### src/rtl/pea_pkg.sv
// Shared PE arithmetic parameters and the divider front/back-end FSM encoding.
package pea_pkg;

  localparam int N_BITS      = 32;
  localparam int N_RADIX     = 2;
  localparam int N_DIV_STAGE = N_BITS / $clog2(N_RADIX);

  localparam logic [N_BITS-1:0] MIN_VAL = {1'b1, {(N_BITS-1){1'b0}}};

  typedef enum logic [1:0] {
    IDLE,
    RUN,
    WAIT,
    DONE
  } div_ctrl_fsm_t;

endpackage

### src/rtl/div_sign_fix.sv
// Conditional two's-complement negation, modulo 2^N_BITS.
module div_sign_fix
  import pea_pkg::*;
(
  input  logic [N_BITS-1:0] in,
  input  logic              neg,
  output logic [N_BITS-1:0] out
);

  function automatic logic [N_BITS-1:0] cond_negate(input logic [N_BITS-1:0] value,
                                                    input logic              flip);
    logic signed [N_BITS-1:0] sval;
    sval = signed'(value);
    return flip ? N_BITS'(-sval) : value;
  endfunction

  assign out = cond_negate(in, neg);

endmodule

### src/rtl/div_op_ctrl.sv
// Operand/result wrapper around the multicycle restoring divider core:
// magnitude conversion, fixed-length core enable sweep, sign fix-up and special cases.
module div_op_ctrl
  import pea_pkg::*;
(
  input  logic              clk_i,
  input  logic              rst_i,
  input  logic              in_valid_i,
  output logic              in_ready_o,
  input  logic [N_BITS-1:0] a_i,
  input  logic [N_BITS-1:0] b_i,
  input  logic              signed_i,
  input  logic              rem_i,
  output logic              core_en_o,
  output logic [N_BITS-1:0] core_n_o,
  output logic [N_BITS-1:0] core_d_o,
  input  logic              core_valid_i,
  input  logic [N_BITS-1:0] core_q_i,
  input  logic [N_BITS-1:0] core_r_i,
  output logic              out_valid_o,
  input  logic              out_ready_i,
  output logic [N_BITS-1:0] res_o,
  output logic              dbz_o
);

  localparam int CNT_W = (N_DIV_STAGE > 1) ? $clog2(N_DIV_STAGE) : 1;

  if (N_DIV_STAGE < 2 || (N_DIV_STAGE & (N_DIV_STAGE - 1)) != 0) begin : g_stage_check
    $error("N_DIV_STAGE must be a power of two");
  end

  div_ctrl_fsm_t     state, state_nxt;
  logic [CNT_W-1:0]  cnt;
  logic              accept, last_iter, div_zero, ovf;
  logic              neg_q, neg_r, rem_sel;
  logic [N_BITS-1:0] mag_a, mag_b, q_fix, r_fix;

  assign accept    = in_valid_i & in_ready_o;
  assign last_iter = (cnt == CNT_W'(N_DIV_STAGE - 1));
  assign div_zero  = (b_i == '0);
  assign ovf       = signed_i & (a_i == MIN_VAL) & (b_i == '1);

  div_sign_fix u_abs_a (.in(a_i),      .neg(signed_i & a_i[N_BITS-1]), .out(mag_a));
  div_sign_fix u_abs_b (.in(b_i),      .neg(signed_i & b_i[N_BITS-1]), .out(mag_b));
  div_sign_fix u_fix_q (.in(core_q_i), .neg(neg_q),                    .out(q_fix));
  div_sign_fix u_fix_r (.in(core_r_i), .neg(neg_r),                    .out(r_fix));

  always_ff @(posedge clk_i or posedge rst_i) begin
    if (rst_i) state <= IDLE;
    else       state <= state_nxt;
  end

  always_comb begin
    state_nxt   = state;
    in_ready_o  = 1'b0;
    core_en_o   = 1'b0;
    out_valid_o = 1'b0;
    case (state)
      IDLE: begin
        in_ready_o = ~rst_i;
        if (accept) state_nxt = (div_zero | ovf) ? DONE : RUN;
      end
      RUN: begin
        core_en_o = 1'b1;
        if (last_iter) state_nxt = WAIT;
      end
      WAIT: begin
        if (core_valid_i) state_nxt = DONE;
      end
      DONE: begin
        out_valid_o = 1'b1;
        if (out_ready_i) state_nxt = IDLE;
      end
      default: state_nxt = IDLE;
    endcase
  end

  // Counter wraps to zero after the last iteration since N_DIV_STAGE is a power of two
  always_ff @(posedge clk_i or posedge rst_i) begin
    if (rst_i)              cnt <= '0;
    else if (state == RUN)  cnt <= cnt + 1'b1;
    else                    cnt <= '0;
  end

  always_ff @(posedge clk_i or posedge rst_i) begin
    if (rst_i) begin
      core_n_o <= '0;
      core_d_o <= '0;
      neg_q    <= 1'b0;
      neg_r    <= 1'b0;
      rem_sel  <= 1'b0;
      res_o    <= '0;
      dbz_o    <= 1'b0;
    end else if (accept) begin
      core_n_o <= mag_a;
      core_d_o <= mag_b;
      neg_q    <= signed_i & (a_i[N_BITS-1] ^ b_i[N_BITS-1]);
      neg_r    <= signed_i & a_i[N_BITS-1];
      rem_sel  <= rem_i;
      dbz_o    <= div_zero;
      if (div_zero)  res_o <= rem_i ? a_i : '1;
      else if (ovf)  res_o <= rem_i ? '0 : MIN_VAL;
    end else if (state == WAIT && core_valid_i) begin
      res_o <= rem_sel ? r_fix : q_fix;
    end
  end

endmodule

### config.mk
export PLATFORM = asap7
export DESIGN_NAME = div_op_ctrl
export DESIGN_NICKNAME = d
export VERILOG_FILES = /design/src/rtl/pea_pkg.sv /design/src/rtl/div_sign_fix.sv /design/src/rtl/div_op_ctrl.sv
export SDC_FILE = /design/constraint.sdc
export NUM_CORES = 1
export LEC_CHECK = 0
export ABC_AREA = 1
export BUFFER_PORTS_ARGS = -buffer_cell BUFx2_ASAP7_75t_R
export CAP_MARGIN = 40
export CORE_ASPECT_RATIO = 1.4
export CORE_MARGIN = 2
export CORE_UTILIZATION = 58
export CORNER = BC
export DETAILED_ROUTE_END_ITERATION = 8
export PLACE_DENSITY_LB_ADDON = 0.1
export SLEW_MARGIN = 20
export SYNTH_ARGS = -nofsm -noshare
export SYNTH_HDL_FRONTEND = slang
export SYNTH_SLANG_ARGS = --single-unit
### constraint.sdc
# times in ps, capacitances in fF
create_clock -name clk_i -period 705 [get_ports clk_i]
set_input_delay 141 -clock clk_i [delete_from_list [all_inputs] [get_ports clk_i]]
set_output_delay 141 -clock clk_i [all_outputs]
set_load 2 [all_outputs]
* Yosys cells after proc, flatten, opt, wreduce, memory -nomap -nowiden *
Cells that the tools add are included.

storage, ports and cells
  register bits after elaboration = 107
  output and inout port bits = 100

cells by class
  add/sub/neg operators = 5
  equality and inequality tests = 11
  mux-type cells = 21
  bitwise logic cells = 9
  reductions and logical operators = 6

operators by type and width
  operator                                                                count
  32-bit 2-to-1 mux                                                       11
  32-bit negation                                                         4
  32-bit equality test (second input constant)                            2
  32-bit logical NOT                                                      1
  2-bit 2-to-1 mux                                                        5
  2-bit != test (second input constant)                                   4
  2-bit case mux with 4 select lines                                      1
  1-bit bitwise AND                                                       6
  5-bit by 1-bit adder with 5-bit output (second input constant)          1
  5-bit equality test (second input constant)                             1
  5-bit 2-to-1 mux                                                        1
  2-bit equality test (second input constant)                             2
  4-bit AND reduction                                                     1
  1-bit 2-to-1 mux                                                        3
  3-bit by 1-bit != test with 1-bit output (second input constant)        1
  2-bit by 1-bit equality test with 1-bit output (second input constant)  1
  2-bit logical NOT                                                       1
  2-bit AND reduction                                                     1
  2-bit nonzero test                                                      1
  1-bit logical AND                                                       1
  1-bit NOT                                                               1
  1-bit bitwise OR                                                        1
  1-bit XOR                                                               1

* Depth between registers and ports, before layout *
Gate-level depths: netlist of run 1.

  depth after elaboration = 7
  gate-level depth with buffers = 12

* Cells and area by module *
From an unflattened synthesis of run 1, not the netlist that was laid out.

unflattened totals
  cell total of the unflattened synthesis = 1577
  area total of the unflattened synthesis = 181.156 µm²

by module, submodules not included
  module        times used  cells each  area an instance (µm²)
  div_op_ctrl   1           789         97.934
  div_sign_fix  4           197         20.806

* Worst setup path before layout of run 1 *
No wires, ideal clock.

  kind = input-to-output
  start = in rst_i
  end = out in_ready_o
  data arrival time = 445.8 ps
  required time = 564.0 ps
  slack = 118.2 ps
  stages = 3
  buffers on the path = 1
  cell sequence = INVx1 -> AND3x1 -> BUFx2

on the way
  cells in the longest elaborated chain, start to end = 2

RTL lines
  element           line               source
  from (decl)       div_op_ctrl.sv:7   input logic rst_i,
  1-bit NOT         div_op_ctrl.sv:60  in_ready_o = ~rst_i;
  1-bit 2-to-1 mux  div_op_ctrl.sv:58  case (state)
  to (decl)         div_op_ctrl.sv:9   output logic in_ready_o,

No other way between the ends.

* Final worst setup path of run 1 *
  start = in rst_i
  end = reg res_o[26]

on the way
  cells in the longest elaborated chain, start to end = 5

RTL lines
  element                                                                                          line                source
  1-bit NOT (*)                                                                                    div_op_ctrl.sv:60
  1-bit 2-to-1 mux (*)                                                                             div_op_ctrl.sv:58
  1-bit bitwise AND (*)                                                                            div_op_ctrl.sv:38   assign accept = in_valid_i & in_ready_o;
  3-bit by 1-bit != test with 1-bit output (no line) / 2-bit nonzero test (equally long branches)  --
  2-bit AND reduction (no line)                                                                    --
  to (signal assigned)                                                                             div_op_ctrl.sv:101  if (div_zero) res_o <= rem_i ? a_i : '1;
  to (signal assigned)                                                                             div_op_ctrl.sv:102  else if (ovf) res_o <= rem_i ? '0 : MIN_VAL;
  to (signal assigned)                                                                             div_op_ctrl.sv:104  res_o <= rem_sel ? r_fix : q_fix;
  to (decl)                                                                                        div_op_ctrl.sv:22   output logic [N_BITS-1:0] res_o,

Every way passes the cells marked *; elsewhere a longest branch is shown, timed or not.
A chain may end at the register's enable or synchronous reset.

==> results of run 1 <==
==> power by group through the flow <==
stage	sequential, mW	combinational (mW)	clock, mW
floorplan	0.437	0.947	0
global placement	0.473	1.16	0
detailed placement	0.468	1.17	0
CTS	0.462	1.17	0.146
global route	0.468	1.22	0.152
finish	0.461	1.17	0.146
==> critical path, stage by stage <==
cell and delay [ps]:
BUFx2 12, INVx2 63, AND3x4 78, INVx3 12
AOI21x1 21, NOR2x2 31, BUFx3 47, OAI21x1 22
==> how the worst min path moves through the flow <==
stage / slack, ps / endpoint / startpoint / cells after the start
finish: 40 / core_d_o[2]$_DFFE_PP0P_ / core_d_o[2]$_DFFE_PP0P_ / 1
floorplan: 38 / core_n_o[13]$_DFFE_PP0P_ / core_n_o[13]$_DFFE_PP0P_ / 1
global placement: 39 / core_d_o[31]$_DFFE_PP0P_ / core_d_o[31]$_DFFE_PP0P_ / 1
CTS: 40 / core_d_o[31]$_DFFE_PP0P_ / core_d_o[31]$_DFFE_PP0P_ / 1
global route: 41 / core_d_o[2]$_DFFE_PP0P_ / core_d_o[2]$_DFFE_PP0P_ / 1
detailed placement: 39 / core_d_o[2]$_DFFE_PP0P_ / core_d_o[2]$_DFFE_PP0P_ / 1
==> state kept, by name, indices dropped and copies added, names as in the netlist <==
name / cells
neg_q: 1
core_n_o: 32
neg_r: 1
core_d_o: 32
dbz_o: 1
state: 2
res_o: 32
cnt: 5
rem_sel: 1
==> metrics by stage <==
step / std cells / worst slack (ps) / area (sq um)
finish: 1781 / 267 / 179
global route: 1781 / 265 / 179
CTS: 1781 / 279 / 179
detailed placement: 1766 / 226 / 177
global placement: 1763 / 232 / 176
floorplan: 1436 / 118 / 159
==> placed cells by master, fill, tap and decap left out, types with 3 or more instances in the layout <==
cell type and n:
OA21x2 48, OR2x2 16, XNOR2x2 11, AO21x1 104, AND2x2 30, OR3x1 3
NAND2x2 34, BUFx3 6, TIEHIx1 107, OR4x1 4, NAND3x1 19, NOR2x2 4
AND3x1 29, INVx1 225, OAI21x1 94, AOI21x1 104, AND4x1 11, NOR2x1 215
BUFx12 3, BUFx4 9, NAND2x1 137, DFFASRHQNx1 107, NOR3x1 12, BUFx2 234
AOI22x1 5, OAI22x1 8, XOR2x2 44
==> area by class of cell <==
type	count	area, sq um
Multi-Input combinational cell	941	99.1
Inverter	227	9.97
Tap cell	140	4.08
Clock inverter	2	0.175
Fill cell	1570	80.3
Tie cell	107	4.68
Clock buffer	13	1.79
Timing Repair Buffer	244	18.6
Sequential cell	107	40.6
==> cell families (layout without fill, tap and decap cells) <==
kind of cell | count (synthesis) | in the layout | synth area share
flip-flops | 107 | 107 | 0.263
AO/OA/AOI/OAI | 367 | 367 | 0.257
buffers and inverters | 281 | 486 | 0.0950
XOR/XNOR | 55 | 55 | 0.0572
other | 1 | 107 | 0.000284
AND/OR/NAND/NOR | 519 | 519 | 0.328
==> Yosys cell counts, drive strengths merged <==
| library cell | instances |
|---|---|
| OA21 | 48 |
| NAND2 | 171 |
| OAI22 | 8 |
| OR2 | 16 |
| OR3 | 3 |
| DFFASRHQN | 107 |
| BUF | 54 |
| TIEHI | 1 |
| NOR2 | 219 |
| AO21 | 104 |
| AOI21 | 104 |
| INV | 227 |
| AND5 | 1 |
| NAND3 | 19 |
| AOI22 | 5 |
| OA22 | 2 |
| OR4 | 4 |
| AND3 | 30 |
| AND2 | 30 |
| NOR3 | 14 |
| XOR2 | 44 |
| XNOR2 | 11 |
| AO22 | 1 |
| OR5 | 1 |
| OAI21 | 94 |
| AO221 | 1 |
| AND4 | 11 |
==> metal layers <==
layer  track usage  vias up
M2           0.221     6517
M1               -     4702
M7               0        -
M3           0.252      705
M6               0        0
M5          0.0372        2
M4          0.0369      129
==> results by group, run 1 <==
Power
  – Reg power frac: 0.259
  – Int Pwr: 0.960 mW
  – Logic pwr share: 0.658
  – Leak: between 90 and 100 nW
  – Clock power share: 0.082
  – Psw: around 0.8 mW
  – Switching Share: 0.460
  – Total power draw: around 1.8 mW
  – VDD IR-drop max: between 2000 and 2500 uV
  – PwrDens: a little under 10000 mW/mm^2

Synth
  – Cells after Synth: 1330
  – Post-synth top area cell: DFFASRHQNx1
  – Register area share after synthesis: 0.263
  – Flops & latches, synth: between 100 and 150
  – Synth area leaders: DFFASRHQNx1, NOR2x1, AOI21x1
  – Syn_area_per_cell: between 0.1 and 0.15 sq um
  – Yosys top cell area share: 0.263
  – Yosys cell types: 34
  – Post-Syn Area: 154 sq um
  – Ys Warns: 1

Job
  – Max_cap viols: 0

CTS
  – Root Driver: BUFx4
  – Clock Latency Late Sink: approximately 50 ps
  – Clk sinks: approximately 110
  – Post-CTS setup repair buffer count: 0
  – Clock-pin slew on the worst setup and hold paths: between 20 and 25 ps
  – TritonCTS Buffers: 9
  – H-tree depth: 3
  – CTS tree: done
  – Post-CTS Hold Fix Bufs: 0
  – CTS resizes: 0
  – CTS Buffer Depth: 2

Critical path
  – CP arrival: about 470 ps
  – Crit path from: rst_i
  – Worst Setup Start Kind: primary input
  – Reg2Reg Depth: 9
  – Reg2Reg Capture Point: res_o[29]$_DFFE_PP0P_
  – Reg-to-reg slack, setup: approximately 330 ps
  – CP max FO: between 60 and 70
  – Worst setup EP type: flop
  – Required @ worst endpoint: ~740 ps
  – CP Capture Point: res_o[26]$_DFFE_PP0P_
  – CP Class: in2reg
  – R2R Path Start: neg_r$_DFFE_PP0P_

STA
  – Final period utilization: 0.622
  – Finish-stage setup viols: 0
  – RSZ-0062 raised after global routing: no
  – Crit path time final: 438 ps
  – F_max: approximately 2300 MHz
  – Clock Skew: ~4.2 ps
  – Hold slack: about 40 ps
  – Endpoints failing hold: 0
  – Setup TNS: 0 ps
  – Worst slew margin: 0.437
  – Final Max Tran Viols: 0
  – Slew at the pin closest to its max-slew limit: 180 ps

Global routing
  – GR Util All Layers: 0.113
  – First-pass GRT wire length: approximately 6 mm
  – Grt total ovfl: 0
  – Largest net degree at the start of global routing: ~70
  – Vias in the first global route: about 11000

Floorplan
  – Num rows: 70
  – Initial Utilization: 0.595
  – Core footprint: roughly 260 sq um
  – Die H: about 23 microns
  – I/O Pins: roughly 240
  – Die area: about 410 sq um
  – DIE WIDTH: approximately 18 microns

Cells and area
  – Share of cells above drive strength 1: 0.276
  – # nets final: between 1500 and 2000
  – Fin util: 0.690
  – Antenna cells: 0
  – Synth-to-Final Area Change: 16.0%

Detailed routing
  – M3 wire length: roughly 2.1 mm
  – WL per Instance: roughly 2.2 microns
  – WL M4: approximately 430 microns
  – Vias per cell: slightly below 7
  – Final antenna-violating net count: 0
  – Routed wire length: slightly below 4 mm
  – Initial DRC count: about 200
  – DRT Pass-1 Iters: 4
  – Vias: 12100
  – DRC viols: 0
  – Wl on M2: between 1 and 1.5 mm

Placed design
  – Dpl hpwl: ~3.4 mm
  – Buffers on Ports: approximately 230
  – RePlAce Congestion: 0.591

Worst hold path
  – Worst Hold Class: reg2reg

Run status
  – Outcome: finished, final reports clean
(Power assumes the default switching activity.)
==> run 2: changes to the inputs <==
- clock period: 705 -> 440 ps (I/O delays scaled with it)
==> run 2 against run 1 <==
Largest power group unchanged. Sequential cell count did not move. Critical endpoint is now core_n_o[10]$_DFFE_PP0P_. Non-clock buffer count rose by 7. Clock power rose by 49%. Critical path type is now reg2reg.
==> results by group, run 2 (synthesis gave the netlist of run 1 again) <==
Placed design
  – Pre-CTS setup slack: approximately 100 ps
  – Buffers on Ports: 234
  – RePlAce Congestion: 0.598
  – Dpl hpwl: about 3.4 mm
  – Placed Area: around 180 sq um

Power
  – Int Pwr: 1.50 mW
  – Reg power frac: 0.251
  – Psw: 1.32 mW
  – Logic pwr share: 0.672
  – Leak: 93.7 nW
  – Switching Share: 0.469
  – PwrDens: 15700 mW/mm^2
  – VDD IR-drop max: ~4500 uV
  – Clock power share: 0.077

Detailed routing
  – M3 wire length: 2.07 mm
  – Final antenna-violating net count: 0
  – Initial DRC count: about 120
  – Vias: 12000
  – Routed wire length: between 3 and 4 mm
  – WL M4: ~430 microns
  – Wl on M2: 1.26 mm
  – Vias per cell: 6.71
  – DRT Pass-1 Iters: 4
  – DRC viols: 0
  – WL per Instance: between 2 and 2.5 microns

Global routing
  – Vias in the first global route: roughly 11000
  – GR Util All Layers: 0.114
  – First-pass GRT wire length: 6.02 mm
  – Grt total ovfl: 0
  – Largest net degree at the start of global routing: approximately 110

CTS
  – TritonCTS Buffers: 9
  – H-tree depth: 3
  – Post-CTS Hold Fix Bufs: 0
  – CTS resizes: 0
  – Clk sinks: approximately 110
  – Clock-pin slew on the worst setup and hold paths: approximately 24 ps
  – CTS tree: done
  – Root Driver: BUFx4
  – Post-CTS setup repair buffer count: 0
  – CTS Buffer Depth: 2
  – Clock Latency Late Sink: about 52 ps

Critical path
  – R2R Path Start: state[0]$_DFFE_PP0P_
  – Reg2Reg Capture Point: core_n_o[10]$_DFFE_PP0P_
  – Worst path cell trace: AND2x2 > AND3x4 > BUFx6f > BUFx3 > NOR2x1 > AO21x1
  – CP Class: reg2reg
  – Slowest cell on crit path: DFFASRHQNx1
  – Required @ worst endpoint: 478 ps
  – Reg-to-reg slack, setup: approximately 90 ps
  – CP arrival: 386 ps
  – CP max FO: 73
  – CP max stage delay: 65 ps
  – Worst setup EP type: flop
  – Worst Setup Start Kind: flop
  – Reg2Reg Depth: 6

Run status
  – Outcome: finished, final reports clean

Cells and area
  – Synth-to-Final Area Change: 16.5%
  – Largest regs: core_d_o (32), core_n_o (32), res_o (32)
  – Antenna cells: 0
  – Share of cells above drive strength 1: 0.280
  – Most common cell after layout, fill and taps aside: BUFx2
  – Finished Cell Area: between 150 and 200 sq um
  – Fill count: approximately 1600
  – Most frequent cells in the layout: BUFx2, INVx1, NOR2x1
  – # nets final: 1779

STA
  – RSZ-0062 raised after global routing: no
  – Endpoints failing hold: 0
  – Setup TNS: 0 ps
  – Crit path time final: between 300 and 400 ps
  – F_max: between 2000 and 3000 MHz
  – Worst slew margin: 0.353
  – Setup WS post-layout: between 90 and 100 ps
  – Final period utilization: 0.791
  – Slew at the pin closest to its max-slew limit: 207 ps
  – Final Max Tran Viols: 0
  – Finish-stage setup viols: 0
  – Clock Skew: between 4 and 5 ps
  – Hold slack: 39.8 ps

Floorplan
  – Die H: between 20 and 25 microns
  – Core footprint: around 260 sq um
  – I/O Pins: 235
  – Die area: 414 sq um
  – DIE WIDTH: 17.8 microns
  – Num rows: 70
  – Initial Utilization: 0.595

Job
  – Max_cap viols: 0

Worst hold path
  – Hold_sp: core_d_o[1]$_DFFE_PP0P_
  – Worst Hold Path Cells: 1
  – Hold Path End: core_d_o[1]$_DFFE_PP0P_
  – Worst Hold Class: reg2reg
## run 2: worst max path at each step
stage	endpoint	start	slack, ps
4_1_cts	in_ready_o	rst_i	127
6_report	core_n_o[10]$_DFFE_PP0P_	state[0]$_DFFE_PP0P_	92
3_5_place_dp	res_o[20]$_DFFE_PP0P_	a_i[0]	98
3_3_place_gp	res_o[20]$_DFFE_PP0P_	a_i[0]	102
2_1_floorplan	core_d_o[12]$_DFFE_PP0P_	rst_i	62
5_1_grt	core_n_o[10]$_DFFE_PP0P_	state[0]$_DFFE_PP0P_	80
## run 2: power groups by stage
stage	Clock (mW)	Sequential (mW)	Combinational (mW)
final	0.217	0.708	1.89
after global routing	0.230	0.717	1.98
after CTS	0.219	0.708	1.90
after detailed placement	0	0.720	1.90
after global placement	0	0.717	1.88
after floorplan	0	0.698	1.52
## run 2: per-stage QoR
step | cells | power (mW) | utilization
after global routing | 1789 | 2.93 | 0.693
final | 1789 | 2.82 | 0.693
after global placement | 1772 | 2.60 | 0.683
after detailed placement | 1772 | 2.62 | 0.683
after floorplan | 1436 | 2.22 | -
after CTS | 1788 | 2.83 | 0.692
## run 2: cell type report
class / count / area, sq um / share of cell area
Multi-Input combinational cell: 941 / 99.1 / 0.552
Sequential cell: 107 / 40.6 / 0.226
Timing Repair Buffer: 251 / 19.0 / 0.106
Inverter: 227 / 9.97 / 0.0555
Tie cell: 107 / 4.68 / 0.0261
Tap cell: 140 / 4.08 / 0.0227
Clock buffer: 11 / 1.33 / 0.00739
Clock inverter: 5 / 0.904 / 0.00503
## run 2: worst max-delay path, delay by kind of cell (launching register included)
kind | cells | cell delay [ps]
buf+inv | 2 | 94
simple gates | 3 | 77
compound gates | 1 | 13
flops | 1 | 65
## run 2: layer usage
layer,global-route usage,vias up
M7,0,-
M6,0,0
M5,0.0423,2
M4,0.0390,131
M3,0.255,692
M2,0.217,6464
M1,-,4717
